==> config.mk <==
export PLATFORM = ihp-sg13g2
export DESIGN_NAME = rf_write_arbiter_flat
export DESIGN_NICKNAME = d
export VERILOG_FILES = /design/src/rtl/rf_write_arbiter_if.sv /design/src/rtl/rf_write_arbiter.sv /design/src/flat_wrapper.sv
export SDC_FILE = /design/constraint.sdc
export NUM_CORES = 1
export LEC_CHECK = 0
export BUFFER_PORTS_ARGS = -buffer_cell sg13g2_buf_4
export CORE_UTILIZATION = 39
export DETAILED_ROUTE_END_ITERATION = 10
export HOLD_SLACK_MARGIN = 0.06
export PLACE_DENSITY = 0.7
export REMOVE_ABC_BUFFERS = 1
export SYNTH_ARGS = -nofsm -noshare
export SYNTH_HDL_FRONTEND = slang
export SYNTH_SLANG_ARGS = --single-unit
==> constraint.sdc <==
create_clock -name clk -period 1.5 [get_ports clk]
set_clock_uncertainty 0.15 [all_clocks]
set_input_delay 0.3 -clock clk [delete_from_list [all_inputs] [get_ports clk]]
set_output_delay 0.3 -clock clk [all_outputs]
set_load 0.03 [all_outputs]
==> src/rtl/rf_write_arbiter_if.sv <==
// Requester-side bundle of the register-file write arbiter.
// Master = requesters, slave = arbiter.
interface rf_write_arbiter_if #(
  parameter int N_REQ  = 2,
  parameter int DATA_W = 16,
  parameter int ADDR_W = 3
);
  logic [N_REQ-1:0]        req_valid;
  logic [N_REQ-1:0]        req_lock;
  logic [N_REQ*ADDR_W-1:0] req_addr;
  logic [N_REQ*DATA_W-1:0] req_data;
  logic [N_REQ-1:0]        req_ready;
  logic                    stall;

  modport master (
    output req_valid, req_lock, req_addr, req_data, stall,
    input  req_ready
  );

  modport slave (
    input  req_valid, req_lock, req_addr, req_data, stall,
    output req_ready
  );
endinterface

==> src/rtl/rf_write_arbiter.sv <==
// Round-robin arbiter for the register-file write port
// with optional lock and a registered write stage.
module rf_write_arbiter #(
  parameter int N_REQ  = 2,
  parameter int DATA_W = 16,
  parameter int ADDR_W = 3
) (
  input  logic                     clk,
  input  logic                     reset,
  rf_write_arbiter_if.slave        req,
  output logic                     rf_we,
  output logic [ADDR_W-1:0]        rf_waddr,
  output logic [DATA_W-1:0]        rf_wdata,
  output logic [$clog2(N_REQ)-1:0] grant_id,
  output logic                     locked
);
  localparam int IDW = $clog2(N_REQ);

  typedef enum logic {IDLE, LOCKED} state_e;

  state_e          state_q, state_d;
  logic [IDW-1:0]  owner_q, owner_d;
  logic [IDW-1:0]  last_q, last_d;

  logic            rr_hit;
  logic [IDW-1:0]  rr_idx;
  logic [IDW-1:0]  win;
  logic [N_REQ-1:0] ready;
  logic            xfer;
  logic [ADDR_W-1:0] addr_sel;
  logic [DATA_W-1:0] data_sel;
  logic            lock_sel;

  logic              rf_we_q;
  logic [ADDR_W-1:0] rf_waddr_q;
  logic [DATA_W-1:0] rf_wdata_q;
  logic [IDW-1:0]    gid_q;

  // Round-robin search: nearest valid requester after last_grant
  always_comb begin
    rr_hit = 1'b0;
    rr_idx = '0;
    for (int k = N_REQ; k >= 1; k--) begin
      if (req.req_valid[(int'(last_q) + k) % N_REQ]) begin
        rr_hit = 1'b1;
        rr_idx = IDW'((int'(last_q) + k) % N_REQ);
      end
    end
  end

  // FSM state register plus round-robin pointer
  always_ff @(posedge clk or negedge reset) begin
    if (!reset) begin
      state_q <= IDLE;
      owner_q <= '0;
      last_q  <= IDW'(N_REQ - 1);
    end else begin
      state_q <= state_d;
      owner_q <= owner_d;
      last_q  <= last_d;
    end
  end

  // FSM next state: lock follows the winner's lock bit
  always_comb begin
    state_d = state_q;
    owner_d = owner_q;
    last_d  = last_q;
    if (xfer) begin
      last_d = win;
      if (lock_sel) begin
        state_d = LOCKED;
        owner_d = win;
      end else begin
        state_d = IDLE;
      end
    end else if (state_q == LOCKED && !req.stall &&
                 !req.req_valid[owner_q]) begin
      state_d = IDLE;
    end
  end

  // FSM outputs: one-hot ready, gated by reset and stall
  always_comb begin
    ready = '0;
    win   = rr_idx;
    unique case (state_q)
      IDLE: begin
        win = rr_idx;
        if (reset && !req.stall && rr_hit) ready[rr_idx] = 1'b1;
      end
      LOCKED: begin
        win = owner_q;
        if (reset && !req.stall && req.req_valid[owner_q])
          ready[owner_q] = 1'b1;
      end
      default: ready = '0;
    endcase
  end

  assign xfer          = |ready;
  assign req.req_ready = ready;

  // Winner's payload selection
  always_comb begin
    addr_sel = req.req_addr[int'(win)*ADDR_W +: ADDR_W];
    data_sel = req.req_data[int'(win)*DATA_W +: DATA_W];
    lock_sel = req.req_lock[win];
  end

  // Registered write stage; payload holds when idle
  always_ff @(posedge clk or negedge reset) begin
    if (!reset) begin
      rf_we_q    <= 1'b0;
      rf_waddr_q <= '0;
      rf_wdata_q <= '0;
      gid_q      <= '0;
    end else begin
      rf_we_q <= xfer;
      if (xfer) begin
        rf_waddr_q <= addr_sel;
        rf_wdata_q <= data_sel;
        gid_q      <= win;
      end
    end
  end

  assign rf_we    = rf_we_q;
  assign rf_waddr = rf_waddr_q;
  assign rf_wdata = rf_wdata_q;
  assign grant_id = gid_q;
  assign locked   = (state_q == LOCKED);
endmodule

==> src/flat_wrapper.sv <==
// flat-port wrapper written by rule: the top's interface ports become plain ports
module rf_write_arbiter_flat 
#(
  parameter int N_REQ  = 2,
  parameter int DATA_W = 16,
  parameter int ADDR_W = 3
)
  (clk, reset, rf_we, rf_waddr, rf_wdata, grant_id, locked, req_req_valid, req_req_lock, req_req_addr, req_req_data, req_stall, req_req_ready);
  rf_write_arbiter_if #(.N_REQ(N_REQ), .DATA_W(DATA_W), .ADDR_W(ADDR_W)) req_i ();
  input  logic clk;
  input  logic reset;
  output logic rf_we;
  output logic [ADDR_W-1:0] rf_waddr;
  output logic [DATA_W-1:0] rf_wdata;
  output logic [$clog2(N_REQ)-1:0] grant_id;
  output logic locked;
  input wire logic [$bits(req_i.req_valid)-1:0] req_req_valid;
  input wire logic [$bits(req_i.req_lock)-1:0] req_req_lock;
  input wire logic [$bits(req_i.req_addr)-1:0] req_req_addr;
  input wire logic [$bits(req_i.req_data)-1:0] req_req_data;
  input wire logic [$bits(req_i.stall)-1:0] req_stall;
  output wire logic [$bits(req_i.req_ready)-1:0] req_req_ready;
  assign req_i.req_valid = req_req_valid;
  assign req_i.req_lock = req_req_lock;
  assign req_i.req_addr = req_req_addr;
  assign req_i.req_data = req_req_data;
  assign req_i.stall = req_stall;
  assign req_req_ready = req_i.req_ready;
  rf_write_arbiter #(.N_REQ(N_REQ), .DATA_W(DATA_W), .ADDR_W(ADDR_W)) u_core (.clk(clk), .reset(reset), .req(req_i), .rf_we(rf_we), .rf_waddr(rf_waddr), .rf_wdata(rf_wdata), .grant_id(grant_id), .locked(locked));
endmodule
==> impl_metrics.json, run 1 <==
{
  "run_status": "complete, no violations",
  "cts_tree": "done",
  "vias": 907,
  "setup_viol": 0,
  "numCtsBuffers": 5,
  "io_buffers": 68,
  "die_w_um": 109.2,
  "ir_drop_mv": 7.144,
  "nets": 217,
  "crit_path_end_kind": "output pin",
  "yosys.area.top_type": "dfrbpq_1",
  "drt_iter0_drc": 32,
  "root_buffer": "buf_4",
  "critical_path_required_ns": 1.05,
  "coreArea_um2": 5309,
  "clk_pin_slew_worst_paths_ns": 0.04,
  "tns_ns": 0,
  "metal3_usage_pct": 8.497,
  "power_density_nw_per_um2": 715.8,
  "cts_max_level": 2,
  "yosysMostFrequentCell": "mux2_1",
  "route.metal4.wl_um": 111,
  "min_period_ns": 1.399,
  "period_share_pct": 93.25,
  "p_leak_uw": 0.1596,
  "report.final.hold_viol_count": 0,
  "synth_top_area_share_pct": 54.73,
  "first_global_vias": 1070,
  "detail_route.wl_per_cell_um": 27.90,
  "area_growth_pct": 52.20,
  "initial_core_util_pct": 40.46,
  "synth-warning-count": 1,
  "dieArea_um2": 11930,
  "holdWs_ns": 0.1355,
  "die_h_um": 109.2,
  "clock_path_buffers": 2,
  "cpPeakStageDelay_ns": 0.16,
  "cp_top_family": "simple AND/OR/NAND/NOR gates",
  "cts_resized": 0,
  "wl_um": 4743,
  "clock-sinks": 24,
  "ios": 69,
  "yosysSeqAreaShare_pct": 54.73,
  "hold_buffers": 0,
  "p_total_uw": 2340,
  "wl_metal3_um": 2017,
  "dp_hpwl_um": 4062,
  "slew_headroom_pct": 91.36,
  "drv_fanout": 0,
  "synth-seq-cells": 24,
  "hold_class": "in -> async",
  "grt_max_degree": 9,
  "first_pass_iters": 2,
  "antenna_left": 0,
  "synth_common_cells": "39 x mux2_1, 24 x dfrbpq_1, 4 x inv_1, 4 x o21ai_1",
  "worst_pin_slew_ns": 0.2168,
  "rsz0062_at_grt": "no",
  "critical_path.max_fanout": 4,
  "routed_via_density": 5.335,
  "netlist_area_um2": 2148,
  "grt_antenna_before_repair": 0,
  "slew_viol_final": 0,
  "cts_setup_buffers": 0,
  "place_area_um2": 3197,
  "drv_cap": 0,
  "yosysUniqueCellTypes": 15,
  "taps": 0,
  "clk_latency_ns": 0.19,
  "start_kind": "input pin",
  "drc": 0,
  "clock.fmax_ghz": 0.7149,
  "grt_first_pass_wirelength_um": 7257,
  "grt_util_metal2_pct": 14.81,
  "diodes": 0,
  "wl_metal2_um": 2613,
  "track_usage_pct": 5.707,
  "synthCells": 92,
  "worstPathCellList": "buf_4, nor2b_1, and2_1, nand3_1, inv_1, buf_4",
  "crit_path_frequent_cell": "buf_4",
  "gr-max-usage-layer": "Metal2",
  "crit_buf_inv": 3,
  "globalRoutemetal4Util_pct": 0.4439,
  "worstPathArrival_ns": 0.95,
  "synth_flop_cell": "dfrbpq_1",
  "crit_type": "in -> out",
  "postLayoutCellArea_um2": 3270,
  "drive_above_1_share_pct": 45.88,
  "gr-total-overflow": 0,
  "avgSynthCellArea_um2": 23.35,
  "row_count": 19,
  "gp_congestion": 0.5745,
  "synth.area.top_cells": "dfrbpq_1 55%, mux2_1 33%, a21o_1 1.8%",
  "crit_path_top_delay_cell": "nor2b_1"
}
[layout by cell type, fill, tap and decap left out]
cell	n
nand2_1	2
mux2_1	39
inv_1	4
nand2b_1	1
nor2b_1	3
and2_1	2
nand3_1	1
buf_8	2
dfrbpq_1	24
a21o_1	3
or2_1	1
buf_4	73
and3_1	1
o21ai_1	4
buf_1	4
buf_2	3
a21oi_1	3
[sequential cells by signal, indices dropped and copies added, names as in the netlist]
signal	flops
u_core.grant_id	1
u_core.last_q	1
u_core.locked	1
u_core.owner_q	1
u_core.rf_waddr	3
u_core.rf_wdata	16
u_core.rf_we	1
[power breakdown]
| group | switching [µW] | internal [µW] |
|---|---|---|
| sequential | 85.7 | 1160 |
| combinational | 375 | 472 |
| clock | 127 | 123 |
| total | 587 | 1750 |
[cell families (layout without fill, tap and decap cells)]
logic type             Yosys count  count (layout)  synth area share, %
AO/OA/AOI/OAI                   10              10                4.730
flip-flops                      24              24                54.73
AND/OR/NAND/NOR                 11              11                4.645
buffers and inverters            8              86                2.956
multiplexers                    39              39                32.94
[stage by stage]
| stage | instances | utilization, % | setup WS (ns) |
|---|---|---|---|
| 3_5_place_dp | 165 | 60.22 | 0.06343 |
| 3_3_place_gp | 165 | 60.22 | 0.09080 |
| 6_report | 170 | 61.59 | 0.1012 |
| 4_1_cts | 170 | 61.59 | 0.1136 |
| 5_1_grt | 170 | 61.59 | 0.03718 |
| 2_1_floorplan | 88 | - | -0.4050 |
[final timing paths]
path / cells after the start / from / slack, ns / to
max in group asynchronous: 3 / reset / 0.53 / u_core.rf_wdata[15]$_DFFE_PN0P_
max reg2reg: 6 / u_core.locked$_DFFE_PN0P_ / 0.20 / u_core.rf_wdata[2]$_DFFE_PN0P_
min in group clk: 2 / u_core.last_q$_DFFE_PN1P_ / 0.16 / u_core.last_q$_DFFE_PN1P_
min reg2reg: 2 / u_core.last_q$_DFFE_PN1P_ / 0.16 / u_core.last_q$_DFFE_PN1P_
max: 6 / reset / 0.10 / req_req_ready[0]
min: 1 / reset / 0.14 / u_core.last_q$_DFFE_PN1P_
[metal layers]
layer,vias up,share of wire (%)
Metal3,10,43
Metal2,396,55
Metal1,501,-
Metal4,0,2.3
Metal5,-,0
[worst reg2reg max path, stage delays in order (launching register included)]
cell	delay, ns
dfrbpq_1	0.22
nand2b_1	0.11
o21ai_1	0.15
buf_2	0.17
buf_8	0.11
mux2_1	0.16
mux2_1	0.11
[area by class of cell]
class / count / area (µm²)
timing repair buffer: 77 / 1090
inverter: 4 / 21.77
clock buffer: 5 / 72.58
fill: 258 / 2039
multi-input combinational: 60 / 909.0
sequential: 24 / 1176
No activity file was read; power rests on OpenSTA's default activity.
==> run 2: changes to the inputs <==
==> constraint.sdc (replaced) <==
create_clock -name clk -period 1.5 [get_ports clk]
set_clock_uncertainty 0.15 [all_clocks]
set_input_delay 0.3 -clock clk [delete_from_list [all_inputs] [get_ports clk]]
set_output_delay 0.3 -clock clk [all_outputs]
set_load 0.005 [all_outputs]
==> run 2 against run 1 <==
  * First-iteration DRC count is 3.1% higher
  * Die area stayed put
  * Sequential power hardly changed
==> impl_metrics.json, run 2 (synthesis gave the netlist of run 1 again) <==
{
  "run_status": "complete, no violations",
  "clk_latency_ns": 0.19,
  "worst_pin_slew_ns": 0.2182,
  "row_count": 19,
  "clock.fmax_ghz": 0.7314,
  "first_pass_iters": 3,
  "drt_iter0_drc": 33,
  "wl_um": 4629,
  "die_w_um": 109.2,
  "hold_class": "in -> async",
  "crit_type": "in -> out",
  "clock-sinks": 24,
  "final_cell_mix": "73 x buf_4, 39 x mux2_1, 24 x dfrbpq_1, 4 x inv_1, 4 x o21ai_1",
  "min_period_ns": 1.367,
  "ios": 69,
  "crit_path_end_kind": "output pin",
  "numCtsBuffers": 5,
  "routed_via_density": 5.200,
  "critical_path_required_ns": 1.05,
  "rsz0062_at_grt": "no",
  "gr-max-usage-layer": "Metal2",
  "fill_cells": 267,
  "dp_hpwl_um": 3950,
  "p_leak_uw": 0.1563,
  "wl_metal2_um": 2628,
  "area_growth_pct": 52.96,
  "gp_congestion": 0.5715,
  "cts_max_level": 2,
  "coreArea_um2": 5309,
  "nets": 217,
  "dieArea_um2": 11930,
  "slew_headroom_pct": 91.30,
  "vias": 884,
  "crit_buf_inv": 3,
  "drive_above_1_share_pct": 46.47,
  "detail_route.wl_per_cell_um": 27.23,
  "grt_max_degree": 9,
  "power_density_nw_per_um2": 656.2,
  "critical_path.max_fanout": 4,
  "drc": 0,
  "ir_drop_mv": 4.143,
  "slew_viol_final": 0,
  "grt_antenna_before_repair": 0,
  "largest_reg_flops": 16,
  "diodes": 0,
  "grt_first_pass_wirelength_um": 7070,
  "io_buffers": 68,
  "die_h_um": 109.2,
  "layout_commonest_cell": "buf_4",
  "taps": 0,
  "metal3_usage_pct": 8.675,
  "track_usage_pct": 5.569,
  "route.metal4.wl_um": 19,
  "period_share_pct": 91.15,
  "place_area_um2": 3213,
  "root_buffer": "buf_4",
  "fin_ws_ns": 0.1327,
  "tns_ns": 0,
  "crit_path_frequent_cell": "buf_4",
  "cpPeakStageDelay_ns": 0.14,
  "start_kind": "input pin",
  "first_global_vias": 1036,
  "setup_viol": 0,
  "wl_metal3_um": 1981,
  "grt_util_metal2_pct": 14.37,
  "worstPathArrival_ns": 0.92,
  "postLayoutCellArea_um2": 3286,
  "gr-total-overflow": 0,
  "drv_fanout": 0,
  "cts_tree": "done",
  "cts_resized": 0,
  "initial_core_util_pct": 40.46,
  "crit_path_top_delay_cell": "nor2b_1",
  "globalRoutemetal4Util_pct": 0,
  "drv_cap": 0,
  "hold_buffers": 0,
  "cp_top_family": "simple AND/OR/NAND/NOR gates",
  "cts_setup_buffers": 0,
  "clk_pin_slew_worst_paths_ns": 0.05,
  "report.final.hold_viol_count": 0,
  "worstPathCellList": "buf_4, nor2b_1, and2_1, nand3_1, inv_1, buf_4",
  "clock_path_buffers": 2,
  "antenna_left": 0,
  "dp_slack_ns": 0.07884
}
run 2: worst paths after layout:
kind	from	endpoint	slack, ns	cells after the start
setup / recovery	reset	req_req_ready[0]	0.13	6
hold / removal	reset	u_core.grant_id$_DFFE_PN0P_	0.14	1
setup reg to reg	u_core.locked$_DFFE_PN0P_	u_core.rf_wdata[8]$_DFFE_PN0P_	0.22	6
hold reg to reg	u_core.last_q$_DFFE_PN1P_	u_core.last_q$_DFFE_PN1P_	0.17	2
max in group asynchronous	reset	u_core.rf_wdata[14]$_DFFE_PN0P_	0.53	3
min in group clk	u_core.last_q$_DFFE_PN1P_	u_core.last_q$_DFFE_PN1P_	0.17	2
run 2: through the flow:
| step | util (%) | hold WS (ns) | power, µW | std cells |
|---|---|---|---|---|
| 2_1_floorplan | - | 0.1287 | 1523 | 88 |
| 3_3_place_gp | 60.53 | 0.1467 | 1925 | 165 |
| 3_5_place_dp | 60.53 | 0.1558 | 1933 | 165 |
| 4_1_cts | 61.89 | 0.1319 | 2185 | 170 |
| 5_1_grt | 61.89 | 0.1214 | 2265 | 170 |
| 6_report | 61.89 | 0.1352 | 2156 | 170 |
run 2: routing by layer:
layer   share of wire [%]  vias up
Metal1                  -      502
Metal4               0.41        0
Metal3                 43        4
Metal5                  0        -
Metal2                 57      378
run 2: final cells by class:
type                       count  area, µm²  area share (%)
timing repair buffer          77       1107           33.68
clock buffer                   5      72.58           2.209
inverter                       4      21.77          0.6626
sequential                    24       1176           35.78
multi-input combinational     60      909.0           27.66
run 2: worst reg2reg max path, stage by stage, from the launching register on:
cell and delay (ns):
dfrbpq_1 0.22, nand2b_1 0.12, o21ai_1 0.10, buf_2 0.17
buf_8 0.12, mux2_1 0.16, mux2_1 0.12
run 2: where the power goes:
group          switching (µW)  total, µW  internal, µW
Combinational             185        663           478
Clock                     130        253           123
Sequential               82.4       1240          1160
Total                     397       2160          1760
==> run 3: changes to the inputs <==
--- a/config.mk
+++ b/config.mk
@@ -5,11 +5,13 @@
 export SDC_FILE = /design/constraint.sdc
 export NUM_CORES = 1
 export LEC_CHECK = 0
+export ABC_AREA = 1
 export BUFFER_PORTS_ARGS = -buffer_cell sg13g2_buf_4
+export CAP_MARGIN = 20
 export CORE_UTILIZATION = 39
 export DETAILED_ROUTE_END_ITERATION = 10
 export HOLD_SLACK_MARGIN = 0.06
-export PLACE_DENSITY = 0.7
+export PLACE_DENSITY = 0.69
 export REMOVE_ABC_BUFFERS = 1
 export SYNTH_ARGS = -nofsm -noshare
 export SYNTH_HDL_FRONTEND = slang
==> run 3 against run 2 <==
  * First-iteration DRC count up 18%
  * Largest power group unchanged
  * Hold slack worse by 0.0039 ns
  * Maximum frequency down 2.3%
  * Via count up 37%
  * Combinational power up 29%
  * Sequential share of layout area down 0.87 points
  * Critical path depth up 2
  * Sequential power up 9%
==> impl_metrics.json, run 3 <==
{
  "synth-warning-count": 1,
  "initial_core_util_pct": 41.16,
  "slew_viol_final": 0,
  "area_growth_pct": 52.38,
  "hold_buffers": 0,
  "p_leak_uw": 0.1525,
  "synth-seq-cells": 24,
  "synth.area.top_cells": "dfrbpq_1 53%, o21ai_1 9.0%, a21oi_1 8.2%",
  "die_h_um": 110.3,
  "p_clk_share_pct": 10.3,
  "track_usage_pct": 6.414,
  "crit_type": "reg -> out",
  "synthCells": 145,
  "yosys.area.top_type": "dfrbpq_1",
  "gr-total-overflow": 0,
  "wl_um": 5407,
  "avgSynthCellArea_um2": 15.27,
  "worstPathCellList": "inv_1, nand2_1, nand2_1, nor2b_1, nor2b_1, nand2_2, inv_1, buf_4",
  "clk_latency_ns": 0.19,
  "worstPathArrival_ns": 0.95,
  "drt_iter0_drc": 39,
  "dieArea_um2": 12170,
  "top_layer": "Metal4",
  "p_sw_share_pct": 24.62,
  "seqPwrFrac_pct": 54.8,
  "dp_hpwl_um": 4593,
  "hold_class": "in -> reg",
  "crit_path_top_delay_cell": "dfrbpq_2",
  "clock.fmax_ghz": 0.7145,
  "synth_common_cells": "24 x dfrbpq_1, 22 x nor2_1, 22 x o21ai_1",
  "yosysSeqAreaShare_pct": 53.11,
  "p_total_uw": 2461,
  "route.metal4.wl_um": 67,
  "rsz0062_at_grt": "no",
  "largest_reg_flops": 16,
  "io_buffers": 68,
  "drv_fanout": 0,
  "p_comb_share_pct": 34.8,
  "nets": 277,
  "worst_pin_slew_ns": 0.2123,
  "routed_via_density": 5.257,
  "taps": 0,
  "yosysUniqueCellTypes": 15,
  "dp_slack_ns": 0.07503,
  "vias": 1209,
  "ios": 69,
  "layout_commonest_cell": "buf_4",
  "holdWs_ns": 0.1313,
  "intPower_uw": 1855,
  "fill_cells": 285,
  "numCtsBuffers": 5,
  "grt_antenna_before_repair": 0,
  "power_density_nw_per_um2": 729.7,
  "ir_drop_mv": 9.210,
  "grt_first_pass_wirelength_um": 8258,
  "crit_path_end_kind": "output pin",
  "start_kind": "register",
  "diodes": 0,
  "min_period_ns": 1.400,
  "report.final.hold_viol_count": 0,
  "gp_congestion": 0.5308,
  "setup_viol": 0,
  "post-route-util_pct": 62.72,
  "clk_pin_slew_worst_paths_ns": 0.04,
  "netSwitchingPower_uw": 606.0,
  "critical_path_required_ns": 1.05,
  "netlist_area_um2": 2214,
  "cpPeakStageDelay_ns": 0.21,
  "drc": 0,
  "wl_metal2_um": 2945,
  "grt_max_degree": 9,
  "detail_route.wl_per_cell_um": 23.51,
  "tns_ns": 0,
  "coreArea_um2": 5378,
  "clock_path_buffers": 2,
  "synth_flop_cell": "dfrbpq_1",
  "critical_path.max_fanout": 5,
  "die_w_um": 110.3,
  "period_share_pct": 93.30,
  "drv_cap": 0,
  "antenna_left": 0,
  "wl_metal3_um": 2394,
  "first_global_vias": 1282,
  "row_count": 19,
  "yosysMostFrequentCell": "dfrbpq_1",
  "fin_ws_ns": 0.1004,
  "run_status": "complete, no violations",
  "root_buffer": "buf_4",
  "cts_max_level": 2,
  "final_cell_mix": "73 x buf_4, 23 x dfrbpq_1, 22 x nor2_1, 22 x o21ai_1, 20 x a21oi_1",
  "clock-sinks": 24,
  "cts_tree": "done",
  "slew_headroom_pct": 91.53,
  "first_pass_iters": 4,
  "drive_above_1_share_pct": 36.96,
  "synth_top_area_share_pct": 53.11
}
## run 3: cell count changes in the layout (fill, tap and decap cells not counted), sizes merged, moves of 3 or more
cell | before | now
a21oi | 3 | 20
buf | 82 | 93
inv | 4 | 7
mux2 | 39 | 0
nand2 | 2 | 16
nand2b | 1 | 19
nor2 | 0 | 22
o21ai | 4 | 22
## run 3: logic make-up after synthesis
logic type	synth area share (%)
buffers and inverters	5.738
DFF	53.11
AOI/OAI and AO/OA	17.79
and+or+nand+nor	23.36
## run 3: power groups by stage
stage	Sequential (µW)	Combinational (µW)	Clock, µW
2_1_floorplan	1330	316	0
3_3_place_gp	1350	848	0
3_5_place_dp	1360	873	0
4_1_cts	1350	873	264
5_1_grt	1380	946	288
6_report	1350	858	255
## run 3: final cells by class
cell class,count,area (µm²),share of cell area (%)
clock buffers,5,72.58,2.152
inverters,7,39.92,1.183
multi-input cells,106,910.8,27.00
flip-flops and latches,24,1178,34.91
repair buffers,88,1172,34.75
## run 3: path summary, 6_finish.rpt
| check | from | to | slack (ns) | cells after the start |
|---|---|---|---|---|
| max | u_core.owner_q$_DFFE_PN0P_ | req_req_ready[1] | 0.10 | 8 |
| min in group asynchronous | reset | u_core.rf_waddr[0]$_DFFE_PN0P_ | 0.16 | 1 |
| min reg2reg | u_core.last_q$_DFFE_PN1P_ | u_core.last_q$_DFFE_PN1P_ | 0.15 | 2 |
| max in group asynchronous | reset | u_core.rf_wdata[15]$_DFFE_PN0P_ | 0.53 | 3 |
| max reg2reg | u_core.locked$_DFFE_PN0P_ | u_core.rf_wdata[2]$_DFFE_PN0P_ | 0.20 | 8 |
| min | req_req_lock[1] | u_core.owner_q$_DFFE_PN0P_ | 0.13 | 3 |
## run 3: through the flow
stage	instance area, µm²	std cells
4_1_cts	3371	230
3_5_place_dp	3299	225
3_3_place_gp	3299	225
6_report	3373	230
2_1_floorplan	2126	137
5_1_grt	3373	230
## run 3: timing repair
action                                  CTS  global route
gates resized for setup                   0             1
endpoints found under the setup margin    0             1
setup buffers                             0             0
## run 3: routing by layer
metal | global-route usage [%] | up-vias
Metal1 | - | 664
Metal2 | 16.43 | 523
Metal3 | 10.05 | 22
Metal4 | 0 | 0
Metal5 | 0 | -
## run 3: critical path: cells and delay by family (launching register included)
kind	cells	cell delay [ns]
buffers and inverters	3	0.23
DFF	1	0.21
and+or+nand+nor	5	0.32
